<file path="config.mk">
export PLATFORM = ihp-sg13g2
export DESIGN_NAME = fft_data_ram_param
export DESIGN_NICKNAME = d
export VERILOG_FILES = /design/src/rtl/fft_data_ram_param.sv
export SDC_FILE = /design/constraint.sdc
export NUM_CORES = 1
export LEC_CHECK = 0
export BUFFER_PORTS_ARGS = -buffer_cell sg13g2_buf_2
export CELL_PAD_IN_SITES_DETAIL_PLACEMENT = 0
export CELL_PAD_IN_SITES_GLOBAL_PLACEMENT = 1
export CORE_ASPECT_RATIO = 0.9
export CORE_MARGIN = 20
export CORE_UTILIZATION = 45
export CTS_CLUSTER_SIZE = 4
export DETAILED_ROUTE_END_ITERATION = 10
export HOLD_SLACK_MARGIN = 0.06
export PLACE_DENSITY = 0.75
export SYNTH_ARGS = -nofsm -noshare
export SYNTH_HDL_FRONTEND = slang
export SYNTH_SLANG_ARGS = --single-unit
</file>
<file path="constraint.sdc">
create_clock -name clk -period 4.1 [get_ports clk]
set_input_delay 0.82 -clock clk [delete_from_list [all_inputs] [get_ports clk]]
set_output_delay 0.82 -clock clk [all_outputs]
set_load 0.05 [all_outputs]
</file>
<file path="src/rtl/fft_data_ram_param.sv">
// fft_data_ram_param
//   Working memory for an in-place radix-2 FFT of N = 2^LOG2N complex points.
//   Samples stream in through a valid/ready port. Each sample goes to
//   bitrev(index) when BITREV_IN=1, or to index when BITREV_IN=0. While the
//   block is computing, the butterfly engine uses two registered read ports and
//   two write ports. A compute_done strobe starts the unload, which streams the
//   results out in natural order with backpressure.
//
// Ports
//   clk, rst                 clock; synchronous active-high reset
//   in_valid/in_ready        load handshake (in_ready high while loading)
//   in_re, in_im             load sample (DW-bit signed each)
//   init_flag                high from load completion until unload completes
//   rd_en, rd_addr1/2        butterfly read request (COMPUTE only)
//   rd_re1/im1, rd_re2/im2   registered read data, latency 1, held when idle
//   wr_en, wr_addr1/2        butterfly write request (COMPUTE only)
//   wr_re1/im1, wr_re2/im2   butterfly write data; port 2 wins on equal address
//   compute_done             single-cycle strobe that starts the unload
//   out_valid/out_ready      unload handshake
//   out_re, out_im           output sample
//   out_idx                  natural-order index of the output sample
//   out_last                 high with the sample at index N-1
module fft_data_ram_param #(
  parameter int DW        = 24,
  parameter int LOG2N     = 3,
  parameter int BITREV_IN = 1
) (
  input  logic             clk,
  input  logic             rst,
  input  logic             in_valid,
  output logic             in_ready,
  input  logic [DW-1:0]    in_re,
  input  logic [DW-1:0]    in_im,
  output logic             init_flag,
  input  logic             rd_en,
  input  logic [LOG2N-1:0] rd_addr1,
  input  logic [LOG2N-1:0] rd_addr2,
  output logic [DW-1:0]    rd_re1,
  output logic [DW-1:0]    rd_im1,
  output logic [DW-1:0]    rd_re2,
  output logic [DW-1:0]    rd_im2,
  input  logic             wr_en,
  input  logic [LOG2N-1:0] wr_addr1,
  input  logic [LOG2N-1:0] wr_addr2,
  input  logic [DW-1:0]    wr_re1,
  input  logic [DW-1:0]    wr_im1,
  input  logic [DW-1:0]    wr_re2,
  input  logic [DW-1:0]    wr_im2,
  input  logic             compute_done,
  output logic             out_valid,
  input  logic             out_ready,
  output logic [DW-1:0]    out_re,
  output logic [DW-1:0]    out_im,
  output logic [LOG2N-1:0] out_idx,
  output logic             out_last
);

  localparam int N = 1 << LOG2N;
  localparam logic [LOG2N-1:0] LAST_IDX = LOG2N'(N - 1);

  typedef enum logic [1:0] {
    S_LOAD    = 2'd0,
    S_COMPUTE = 2'd1,
    S_UNLOAD  = 2'd2
  } state_t;

  state_t state, state_next;

  // Real part occupies the high half of each word.
  logic [2*DW-1:0] mem [N];

  logic [LOG2N-1:0] cnt;
  logic [LOG2N-1:0] load_addr;
  logic [LOG2N-1:0] next_idx;
  logic             load_fire;
  logic             load_last;
  logic             out_fire;
  logic             unload_done;

  function automatic logic [LOG2N-1:0] bitrev(input logic [LOG2N-1:0] a);
    logic [LOG2N-1:0] r;
    r = '0;
    for (int unsigned i = 0; i < LOG2N; i++) begin
      r[i] = a[LOG2N-1-i];
    end
    return r;
  endfunction

  assign in_ready    = (state == S_LOAD);
  assign load_fire   = in_valid && in_ready;
  assign load_last   = load_fire && (cnt == LAST_IDX);
  assign load_addr   = (BITREV_IN != 0) ? bitrev(cnt) : cnt;
  assign out_fire    = (state == S_UNLOAD) && out_valid && out_ready;
  assign unload_done = out_fire && out_last;
  assign next_idx    = out_idx + LOG2N'(1);

  always_ff @(posedge clk) begin
    if (rst) begin
      state <= S_LOAD;
    end else begin
      state <= state_next;
    end
  end

  always_comb begin
    state_next = state;
    unique case (state)
      S_LOAD:    if (load_last)    state_next = S_COMPUTE;
      S_COMPUTE: if (compute_done) state_next = S_UNLOAD;
      S_UNLOAD:  if (unload_done)  state_next = S_LOAD;
      default:   state_next = S_LOAD;
    endcase
  end

  // Storage is not cleared by reset. A write is suppressed only while rst is
  // high. When both butterfly ports write the same address, the port-2
  // assignment comes last and therefore wins.
  always_ff @(posedge clk) begin
    if (!rst) begin
      if (load_fire) begin
        mem[load_addr] <= {in_re, in_im};
      end
      if ((state == S_COMPUTE) && wr_en) begin
        mem[wr_addr1] <= {wr_re1, wr_im1};
        mem[wr_addr2] <= {wr_re2, wr_im2};
      end
    end
  end

  // Butterfly read ports sample mem before same-edge writes (read-before-write).
  always_ff @(posedge clk) begin
    if (rst) begin
      rd_re1 <= '0;
      rd_im1 <= '0;
      rd_re2 <= '0;
      rd_im2 <= '0;
    end else if ((state == S_COMPUTE) && rd_en) begin
      {rd_re1, rd_im1} <= mem[rd_addr1];
      {rd_re2, rd_im2} <= mem[rd_addr2];
    end
  end

  // Load counter, init_flag and the unload output register.
  always_ff @(posedge clk) begin
    if (rst) begin
      cnt       <= '0;
      init_flag <= 1'b0;
      out_valid <= 1'b0;
      out_last  <= 1'b0;
      out_idx   <= '0;
      out_re    <= '0;
      out_im    <= '0;
    end else begin
      unique case (state)
        S_LOAD: begin
          if (load_fire) begin
            cnt <= cnt + LOG2N'(1);
          end
          if (load_last) begin
            init_flag <= 1'b1;
          end
        end
        S_COMPUTE: begin
          if (compute_done) begin
            {out_re, out_im} <= mem[0];
            out_idx          <= '0;
            out_last         <= 1'b0;
            out_valid        <= 1'b1;
          end
        end
        S_UNLOAD: begin
          if (out_fire) begin
            if (out_last) begin
              out_valid <= 1'b0;
              out_last  <= 1'b0;
              out_idx   <= '0;
              init_flag <= 1'b0;
              cnt       <= '0;
            end else begin
              {out_re, out_im} <= mem[next_idx];
              out_idx          <= next_idx;
              out_last         <= (next_idx == LAST_IDX);
            end
          end
        end
        default: ;
      endcase
    end
  end

endmodule

</file>
### Word level (Yosys, flattened, before mapping)

Memory sizes are Yosys's and may differ from the RTL's. A register that Yosys moved wholly into a read port is not among the register bits.
Cells that the tools add are included.

| word-level totals | value |
|---|---|
| register bits after elaboration | 59 |
| bits in latches | 0 |
| RAM bits | 384 |
| memory bits (read-only) | 0 |
| output and inout bits | 151 |
| memories kept | 1 |

| cells by class | value |
|---|---|
| $add $sub $neg | 2 |
| multiply operators | 0 |
| div/mod/pow operators | 0 |
| $lt $le $gt $ge | 0 |
| eq/ne operators | 11 |
| shift operators | 0 |
| multiplexer cells | 39 |
| bitwise gates (word level) | 0 |
| reductions and logical operators | 17 |

Memories:

| memory | depth | bits a word | rd ports | clocked after memory_dff | write ports | line | text |
|---|---|---|---|---|---|---|---|
| mem | 8 | 48 | 4 | 2 | 2 | 70 | `logic [2*DW-1:0] mem [N];` |

Operators with widths:

| kind | number |
|---|---|
| $mux 24 | 6 |
| $pmux 24 s2 | 2 |
| $mux 48 | 1 |
| $reduce_or 48->1 | 1 |
| $mux 3 | 7 |
| $reduce_and 4->1 | 4 |
| $mux 1 | 14 |
| $pmux 3 s2 | 2 |
| $ne 2x2->1 const B | 5 |
| $logic_and 1x1->1 | 7 |
| $add 3x1->3 const B | 2 |
| $eq 3x3->1 const B | 2 |
| $mux 2 | 3 |
| $pmux 1 s2 | 3 |
| $pmux 2 s3 | 1 |
| $reduce_and 3->1 | 2 |
| $ne 2x1->1 const B | 2 |
| $reduce_bool 2->1 | 2 |
| $eq 2x1->1 const B | 1 |
| $eq 2x2->1 const B | 1 |
| $logic_not 2->1 | 1 |

### Longest topological paths before layout

Gate-level depths: netlist of the first run.

| depth | value |
|---|---|
| word-level depth | 7 |
| gate-level depth with buffers | 11 |

### Least setup slack after synthesis of the first run

Ideal clock, no wire load.

| timing | value |
|---|---|
| kind | input to register |
| from | in rst |
| to | mem mem[5][27] (netlist bit) |
| library setup time | 0.122 ns |
| data arrival time | 1.817 ns |
| slack | 2.161 ns |
| cell stages on the path | 10 |
| buffers on the path | 5 |
| cells stage by stage | buf_8 -> nand2b_1 -> buf_4 -> or4_1 -> a21oi_2 -> buf_2 -> buf_8 -> buf_8 -> mux2_1 -> mux2_1 |

RTL lines:

| what | line | text |
|---|---|---|
| from (decl) | 29 | `input logic rst,` |
| to (decl) | 70 |  |

==> results.json, run 1 <==
{
  "result_of_the_run": "finished, violations left",
  "failing_checks": "fanout limit",
  "finalWirelength_mm": 180,
  "post-synth-top-count-cell": "sg13g2_mux2_1",
  "fillCellCount": 7851,
  "area_delta_synth_final_pct": 19.7,
  "die-area_um2": 181000,
  "max_fanout_violation_count": 1,
  "timing.setup.critical_path_class": "primary input to flip-flop",
  "clockBufferDepth": 4,
  "postCtsResizedCells": 0,
  "min-delay-path-class": "flip-flop to flip-flop",
  "final-setup-viol-count": 0,
  "power.combinational.fraction_pct": 8.7,
  "overflow": 0,
  "syn_area_um2": 67000,
  "tapCellCount": 0,
  "maxCapViolCount": 0,
  "synth-seq-area-share_pct": 39.4,
  "total_power_mw": 19.0,
  "seqPwrFrac_pct": 43.0,
  "core-area_um2": 147000,
  "layout_min_cycle_time_ps": 2730,
  "end_kind": "flip-flop",
  "placedInstanceArea_um2": 71500,
  "vias_after_detailed_routing": 30141,
  "final_max_slew_viol_count": 0,
  "fp-row-count": 96,
  "chipHeight_um": 406,
  "worst_ep_required_time_ps": 4370,
  "vdd.ir_drop.worst_v": 0.0105,
  "sw_frac_of_total_pct": 18.6,
  "initialDrtViolationCount": 1833,
  "yosysWarnings": 1,
  "timing_hold_violations_final": 0,
  "pin_count_of_the_biggest_net_entering_global_routing": 17,
  "pin_count": 314,
  "drt_first_pass_iters": 5,
  "synth.cells.most_frequent": "sg13g2_mux2_1, sg13g2_dfrbpq_1, sg13g2_o21ai_1, sg13g2_mux4_1, sg13g2_a21oi_1",
  "design.final.nets": 4631,
  "portBuffers": 313,
  "timing.clock.skew_ps": 11.7,
  "cts_made_buffers": 184,
  "hpwl_mm": 138,
  "p_leak_nw": 4760,
  "floorplan.die.width_um": 447,
  "post-route-drc-count": 0,
  "antenna_cells_inserted": 0,
  "fin_setup_tns_ps": 0,
  "first_global_vias": 30967,
  "cts_post_setup_buffers_inserted": 0,
  "yosys.area.top_type": "sg13g2_dfrbpq_1",
  "yosysUniqueCellTypes": 36,
  "fin_area_um2": 80100,
  "netlist.area_leader.share_pct": 39.4,
  "switchingPower_mw": 3.55,
  "final_antenna_net_count": 0,
  "track_usage_pct": 12.5,
  "clkTransAtPathRegs_ps": 20,
  "clock_power_share_pct": 48.3,
  "syn-mean-instance-area_um2": 19.3,
  "yosys_register_bits": 539,
  "clock_tree.htree_level_count": 5,
  "worst_skew_pair.late_latency_ps": 400,
  "root_buffer": "sg13g2_buf_16",
  "worstSetupStartpointType": "primary input",
  "worst_ep_arrival_time_ps": 3000,
  "viasPerCell": 6.74,
  "gpl.final_weighted_congestion": 0.532,
  "dominantRegCellSynth": "sg13g2_dfrbpq_1",
  "number_of_antenna_violations_at_the_first_check_in_global_routing": 0,
  "synthesis.instances": 3464,
  "ctsHoldBuffers": 0,
  "cts_tree": "built",
  "fmaxAchievable_ghz": 0.366,
  "power-per-cell-area_nw_per_um2": 238,
  "worst_slew_margin_rel_pct": 65.3,
  "post_drt_wl_per_cell_um": 40.3,
  "worst_pin_slew_ps": 870,
  "synth_top_cells_by_area": "sg13g2_dfrbpq_1, sg13g2_mux4_1, sg13g2_mux2_1, sg13g2_o21ai_1, sg13g2_a21oi_1",
  "timing.final.crit_share_pct": 66.7,
  "internal_power_mw": 15.5,
  "critical_path.max_fanout": 8,
  "final_layout_size_suffix_gt1_share_pct": 12.1,
  "cts_sinks": 539,
  "unrepaired_setup_endpoints_after_global_routing": "no",
  "starting_density_of_the_core_pct": 45.5,
  "grt_pass1_wl_mm": 259
}
[kinds of logic after synthesis]
kind of cell | Yosys count | synth area share, %
simple gates | 987 | 13.5
buf+inv | 542 | 8.96
other cells | 1 | 0.0108
compound gates | 581 | 8.10
flops | 539 | 39.4
mux | 812 | 30.0
xor+xnor | 2 | 0.0433
[layer usage]
layer / track usage, % / vias up / wire length (um)
Metal3: 21.6 / 786 / 85400
Metal2: 28.8 / 14446 / 88300
Metal5: 0 / - / 98
Metal4: 0.481 / 12 / 6480
Metal1: - / 14897 / -
[registers in the layout, indices dropped and copies added, names as in the netlist]
| signal | flops |
|---|---|
| rd_im1 | 24 |
| rd_re2 | 24 |
| out_valid | 1 |
| out_last | 1 |
| cnt | 3 |
| out_im | 24 |
| state | 2 |
| mem | 384 |
| out_idx | 3 |
| rd_im2 | 24 |
| init_flag | 1 |
| rd_re1 | 24 |
| out_re | 24 |
[per-stage QoR]
stage	setup slack (ps)	hold WS [ps]	instances	util [%]
after global routing	1250	313	4474	54.4
after detailed placement	941	292	4282	48.5
after CTS	1410	298	4474	54.4
final	1370	298	4474	54.4
after global placement	986	286	4282	48.5
after floorplan	2160	365	4002	-
[final cells by class]
type | count | area, um2 | area share (%)
clock buffer | 191 | 8660 | 10.8
inverter | 13 | 70.8 | 0.0883
tie | 539 | 3910 | 4.88
multi-input combinational | 2382 | 34600 | 43.1
clock inverter | 1 | 5.44 | 0.00679
timing repair buffer | 809 | 6530 | 8.15
sequential | 539 | 26400 | 32.9
[critical path, stage by stage]
cell and delay [ps]:
sg13g2_buf_2 90, sg13g2_nand2b_1 140, sg13g2_nor2_2 170, sg13g2_buf_1 180, sg13g2_o21ai_1 590, sg13g2_buf_1 460
sg13g2_buf_1 290, sg13g2_nand4_1 160, sg13g2_nand3_1 70
[layout by cell type, fill, tap and decap left out, types with 2 or more instances in the layout]
cell,synthesis,layout
sg13g2_mux2_1,545,545
sg13g2_dfrbpq_1,539,539
sg13g2_tiehi,1,539
sg13g2_buf_1,165,470
sg13g2_buf_2,241,333
sg13g2_o21ai_1,282,282
sg13g2_mux4_1,267,267
sg13g2_a21oi_1,260,260
sg13g2_nor2b_1,205,205
sg13g2_nand2_1,196,196
sg13g2_buf_16,8,191
sg13g2_nand4_1,165,165
sg13g2_nand3_1,148,148
sg13g2_nor3_1,78,78
sg13g2_and2_1,61,61
sg13g2_nor2_1,59,59
sg13g2_or4_1,32,32
sg13g2_nand2b_1,20,20
sg13g2_inv_1,13,14
sg13g2_a22oi_1,12,12
sg13g2_a221oi_1,12,12
sg13g2_a21o_1,9,9
sg13g2_a21oi_2,6,6
sg13g2_nand3b_1,6,6
sg13g2_buf_4,58,5
sg13g2_nor4_1,4,4
sg13g2_or2_1,4,4
sg13g2_nor2b_2,2,2
sg13g2_nor4_2,2,2
sg13g2_and4_1,2,2
[final timing paths]
kind              startpoint          to  slack [ps]  depth (start not counted)
setup / recovery       wr_en  mem[1][16]        1370                          9
hold / removal     out_im[9]   out_im[9]         300                          2
setup reg to reg    state[0]  mem[7][33]        1500                          8
hold reg to reg    out_im[9]   out_im[9]         300                          2
[power by group through the flow]
| stage | clock (mW) | combinational, mW | sequential (mW) |
|---|---|---|---|
| after floorplan | 0 | 1.44 | 7.99 |
| after global placement | 0 | 1.62 | 8.21 |
| after detailed placement | 0 | 1.63 | 8.22 |
| after CTS | 9.19 | 1.64 | 8.18 |
| after global routing | 9.46 | 1.79 | 8.23 |
| final | 9.20 | 1.66 | 8.19 |
No activity file was read; power rests on OpenSTA's default activity.
==> run 2: changes to the inputs <==
- clock period: 4.1 -> 2.6 ns (I/O delays scaled with it)
==> run 2 against run 1 <==
- the run still ends with fanout limit unresolved
- die area unchanged
- combinational power up 60%
- critical path depth unchanged
- total power up 58%
- largest cell class unchanged
- largest power group unchanged
- critical path type is now flip-flop to flip-flop
- highest routed layer unchanged
==> results.json, run 2 (same netlist as run 1, synthesis figures left out) <==
{
  "result_of_the_run": "finished, violations left",
  "failing_checks": "fanout limit",
  "grt_pass1_wl_mm": 259,
  "gpl.final_weighted_congestion": 0.533,
  "final_core_utilization_pct": 55.0,
  "final-setup-viol-count": 0,
  "final_common_cell": "sg13g2_mux2_1",
  "power-per-cell-area_nw_per_um2": 371,
  "largest_reg_flops": 384,
  "regMostFlops": "mem",
  "hpwl_mm": 139,
  "layout_min_cycle_time_ps": 2230,
  "worstPathCellList": "buf_1 -> nand2b_1 -> nor2_2 -> buf_1 -> nand4_1 -> buf_1 -> buf_1 -> nand4_1 -> nand3_1",
  "floorplan.die.width_um": 447,
  "place_inst": 4345,
  "clock_tree.htree_level_count": 5,
  "placedInstanceArea_um2": 72400,
  "p_leak_nw": 4720,
  "vias_after_detailed_routing": 30281,
  "final_antenna_net_count": 0,
  "post_drt_wl_per_cell_um": 39.7,
  "starting_density_of_the_core_pct": 45.5,
  "end_kind": "flip-flop",
  "viasPerCell": 6.67,
  "cts_tree": "built",
  "initialDrtViolationCount": 1706,
  "chipHeight_um": 406,
  "fin_setup_tns_ps": 0,
  "area_delta_synth_final_pct": 21.1,
  "timing.final.crit_share_pct": 85.7,
  "final_max_slew_viol_count": 0,
  "worst_skew_pair.late_latency_ps": 410,
  "max_fanout_violation_count": 1,
  "hold_end": "out_re[8]",
  "timing.setup.critical_path_class": "flip-flop to flip-flop",
  "cts_made_buffers": 184,
  "first_global_vias": 31035,
  "clkTransAtPathRegs_ps": 20,
  "min_delay_path_depth": 2,
  "cell_type_of_the_slowest_stage_on_the_worst_timing_path": "sg13g2_nand4_1",
  "ctsHoldBuffers": 0,
  "timing.clock.skew_ps": 15.2,
  "min-delay-path-class": "flip-flop to flip-flop",
  "number_of_antenna_violations_at_the_first_check_in_global_routing": 0,
  "cts_post_setup_buffers_inserted": 0,
  "critical_path.max_fanout": 8,
  "postCtsResizedCells": 0,
  "depth_of_the_worst_register_to_register_path": 9,
  "cp_num_buf_inv": 4,
  "timing.rr.start": "state[1]",
  "critical_path.most_common_cell": "sg13g2_buf_1",
  "track_usage_pct": 12.6,
  "post-route-drc-count": 0,
  "overflow": 0,
  "tapCellCount": 0,
  "antenna_cells_inserted": 0,
  "cts_sinks": 539,
  "root_buffer": "sg13g2_buf_16",
  "slowest_delay_ps": 380,
  "fin_area_um2": 81100,
  "min-delay-start": "out_re[8]",
  "fp-row-count": 96,
  "regToRegSetupSlack_ps": 370,
  "worst_slew_margin_rel_pct": 75.4,
  "layout.cells.non_filler": 4537,
  "maxCapViolCount": 0,
  "die-area_um2": 181000,
  "worst_ep_required_time_ps": 2870,
  "finalWirelength_mm": 180,
  "fmaxAchievable_ghz": 0.449,
  "core-area_um2": 147000,
  "pin_count": 314,
  "worst_pin_slew_ps": 618,
  "vdd.ir_drop.worst_v": 0.0164,
  "portBuffers": 313,
  "worstSetupStartpointType": "flip-flop",
  "pin_count_of_the_biggest_net_entering_global_routing": 17,
  "holdWs_ps": 292,
  "design.final.nets": 4694,
  "worst_ep_arrival_time_ps": 2500,
  "final_layout_size_suffix_gt1_share_pct": 14.0,
  "path_delay_family": "simple AND/OR/NAND/NOR gates",
  "unrepaired_setup_endpoints_after_global_routing": "no",
  "timing_hold_violations_final": 0,
  "drt_first_pass_iters": 5,
  "rr_endpoint": "mem[2][43]",
  "mostFrequentLayoutCells": "sg13g2_mux2_1, sg13g2_dfrbpq_1, sg13g2_tiehi, sg13g2_buf_1, sg13g2_buf_2",
  "clockBufferDepth": 4
}
[run 2: cell count changes in the layout (fill, tap and decap cells not counted)]
cell | previous run | this run
sg13g2_buf_1 | 470 | 441
sg13g2_buf_4 | 5 | 19
sg13g2_buf_16 | 191 | 192
sg13g2_buf_2 | 333 | 394
sg13g2_buf_8 | 1 | 17
[run 2: routing by layer]
layer / GRT usage, % / wire length (um)
Metal2: 29.0 / 87800
Metal4: 0.566 / 7070
Metal5: 0.0334 / 292
Metal3: 21.6 / 85000
[run 2: through the flow]
stage,power [mW],setup slack [ps]
after floorplan,14.9,961
after global placement,15.5,167
after detailed placement,15.6,168
after CTS,30.0,419
after global routing,30.8,273
final,30.1,372
[run 2: tightest hold or removal path: cells and delay by family (launching register included)]
family,cells,cell delay (ps)
simple gates,1,30
compound gates,1,50
flops,1,170
[run 2: power by group]
part,internal (mW),total (mW),switching (mW)
sequential,12.3,12.9,0.635
clock,10.6,14.5,3.86
combinational,1.52,2.66,1.13
[run 2: how the worst max path moves through the flow]
stage	slack (ps)	to	depth (start not counted)	from
finish	370	mem[2][43]	9	state[1]
global route	270	mem[2][43]	9	state[1]
CTS	420	out_idx[1]	3	out_idx[1]
detailed placement	170	mem[2][43]	9	wr_en
global placement	170	mem[2][43]	9	wr_en
floorplan	960	mem[5][27]	10	rst
[run 2: layout make-up]
type	instances	area (um2)
clock inverter	1	5.44
timing repair buffer	872	7500
tie	539	3910
sequential	539	26400
multi-input combinational	2382	34600
fill	7837	66200
clock buffer	191	8660
inverter	13	70.8
==> run 3: changes to the inputs <==
- REMOVE_ABC_BUFFERS: unset -> 1
==> run 3 against run 2 <==
- the flow still finishes with violations (fanout limit)
- via count shrank 0.34%
- core utilization about the same
- largest power group unchanged
- hold slack better by 3.2 ps
- total power increased by 0.14%
- clock power hardly changed
- largest cell class unchanged
- first-iteration DRC count up 1.4%
- flip-flop and latch count did not move
- combinational power hardly changed
- maximum frequency rose by 3.5%
- sequential power is essentially flat
- register-to-register slack improved by 70 ps
- clock-buffer cell count is the same
==> results.json, run 3 (same netlist as run 1, synthesis figures left out) <==
{
  "place_inst": 4339,
  "first_global_vias": 31284,
  "cts_made_buffers": 184,
  "min_delay_path_depth": 2,
  "final-setup-viol-count": 0,
  "clock_power_share_pct": 48.1,
  "slowest_delay_ps": 330,
  "worst_pin_slew_ps": 639,
  "area_delta_synth_final_pct": 21.1,
  "tapCellCount": 0,
  "power-per-cell-area_nw_per_um2": 371,
  "worstPathCellList": "buf_1 -> nand2b_1 -> buf_1 -> buf_1 -> buf_1 -> buf_1 -> nor3_1 -> or4_1 -> a21oi_1",
  "drt_first_pass_iters": 5,
  "mostFrequentLayoutCells": "sg13g2_mux2_1, sg13g2_dfrbpq_1, sg13g2_tiehi, sg13g2_buf_1, sg13g2_buf_2",
  "pin_count": 314,
  "final_max_slew_viol_count": 0,
  "timing.clock.skew_ps": 14.9,
  "cell_type_of_the_slowest_stage_on_the_worst_timing_path": "sg13g2_nand2b_1",
  "track_usage_pct": 12.6,
  "min-delay-start": "out_re[2]",
  "max_fanout_violation_count": 1,
  "finalWirelength_mm": 181,
  "pin_count_of_the_biggest_net_entering_global_routing": 17,
  "maxCapViolCount": 0,
  "clock_tree.htree_level_count": 5,
  "sw_frac_of_total_pct": 18.8,
  "grt_pass1_wl_mm": 260,
  "final_common_cell": "sg13g2_mux2_1",
  "worst_ep_arrival_time_ps": 2420,
  "worst_slew_margin_rel_pct": 74.5,
  "final_layout_size_suffix_gt1_share_pct": 14.3,
  "use_metal2_pct": 28.0,
  "timing_hold_violations_final": 0,
  "timing.setup.critical_path_class": "flip-flop to flip-flop",
  "postCtsResizedCells": 0,
  "min-delay-path-class": "flip-flop to flip-flop",
  "groute.layer.metal4.usage_pct": 0.382,
  "design.final.nets": 4688,
  "failing_checks": "fanout limit",
  "power.combinational.fraction_pct": 8.8,
  "cts_tree": "built",
  "hpwl_mm": 140,
  "worst_ep_required_time_ps": 2870,
  "fin_setup_tns_ps": 0,
  "largest_reg_flops": 384,
  "vdd.ir_drop.worst_v": 0.00860,
  "fp-row-count": 96,
  "cts_post_setup_buffers_inserted": 0,
  "cp_num_buf_inv": 5,
  "total_power_mw": 30.1,
  "viasPerCell": 6.65,
  "holdWs_ps": 296,
  "worst_skew_pair.late_latency_ps": 410,
  "number_of_antenna_violations_at_the_first_check_in_global_routing": 3,
  "portBuffers": 313,
  "layout_min_cycle_time_ps": 2150,
  "post_drt_wl_per_cell_um": 39.9,
  "timing.final.crit_share_pct": 82.8,
  "starting_density_of_the_core_pct": 45.5,
  "switchingPower_mw": 5.67,
  "unrepaired_setup_endpoints_after_global_routing": "no",
  "result_of_the_run": "finished, violations left",
  "ctsHoldBuffers": 0,
  "clkTransAtPathRegs_ps": 20,
  "end_kind": "flip-flop",
  "worstSetupStartpointType": "flip-flop",
  "internal_power_mw": 24.5,
  "depth_of_the_worst_register_to_register_path": 9,
  "vias_after_detailed_routing": 30177,
  "seqPwrFrac_pct": 43.1,
  "clockBufferDepth": 4,
  "path_delay_family": "buffers and inverters",
  "initialDrtViolationCount": 1730,
  "chipHeight_um": 406,
  "layout.cells.non_filler": 4535,
  "critical_path.max_fanout": 8,
  "crit_path_start": "state[0]",
  "regMostFlops": "mem",
  "fin_area_um2": 81100,
  "grt.busiest_layer": "Metal2",
  "worstSetupPathDepth": 9,
  "core-area_um2": 147000,
  "post-route-drc-count": 0,
  "timing.rr.start": "state[0]",
  "final_antenna_net_count": 0,
  "gpl.final_weighted_congestion": 0.543,
  "critical_path.most_common_cell": "sg13g2_buf_1",
  "p_leak_nw": 4730,
  "floorplan.die.width_um": 447,
  "fmaxAchievable_ghz": 0.464,
  "root_buffer": "sg13g2_buf_16",
  "grt_util_metal3_pct": 22.6,
  "placedInstanceArea_um2": 72400,
  "die-area_um2": 181000,
  "cts_sinks": 539,
  "overflow": 0
}
==> run 3: layer usage <==
| layer | vias to the layer above | routed length (um) |
|---|---|---|
| Metal4 | 21 | 6280 |
| Metal1 | 15006 | - |
| Metal2 | 14372 | 85300 |
| Metal5 | - | 267 |
| Metal3 | 778 | 89100 |
==> run 3: path summary, 6_finish.rpt <==
kind / endpoint / slack, ps
setup reg to reg: out_re[2] / 450
hold / removal: out_re[2] / 300
hold reg to reg: out_re[2] / 300
setup / recovery: out_re[2] / 450
==> run 3: cell type report <==
cell class                 instances  area, um2
timing repair buffer             866       7460
sequential                       539      26400
multi-input combinational       2382      34600
fill                            7788      66300
tie                              539       3910
clock inverter                     1       5.44
clock buffer                     191       8660
antenna                            4       21.8
inverter                          13       70.8
==> run 3: power groups by stage <==
stage | combinational (mW) | sequential (mW) | clock [mW]
floorplan | 1.86 | 12.7 | 0
global placement | 2.57 | 13.0 | 0
global route | 2.87 | 13.0 | 14.9
detailed placement | 2.60 | 13.0 | 0
finish | 2.66 | 13.0 | 14.5
CTS | 2.62 | 13.0 | 14.5
==> run 3: metrics by stage <==
step / utilization (%) / worst slack (ps)
2_1_floorplan: - / -2470
3_3_place_gp: 49.1 / 256
3_5_place_dp: 49.1 / 245
4_1_cts: 55.0 / 508
5_1_grt: 55.0 / 320
6_report: 55.0 / 447
==> run 3: worst reg2reg max path: stages, from the launching register on <==
cell             delay, ps
sg13g2_dfrbpq_1        220
sg13g2_buf_1           160
sg13g2_nand2b_1        330
sg13g2_buf_1           270
sg13g2_buf_1           220
sg13g2_buf_1           200
sg13g2_buf_1           190
sg13g2_nor3_1           80
sg13g2_or4_1           280
sg13g2_a21oi_1          80
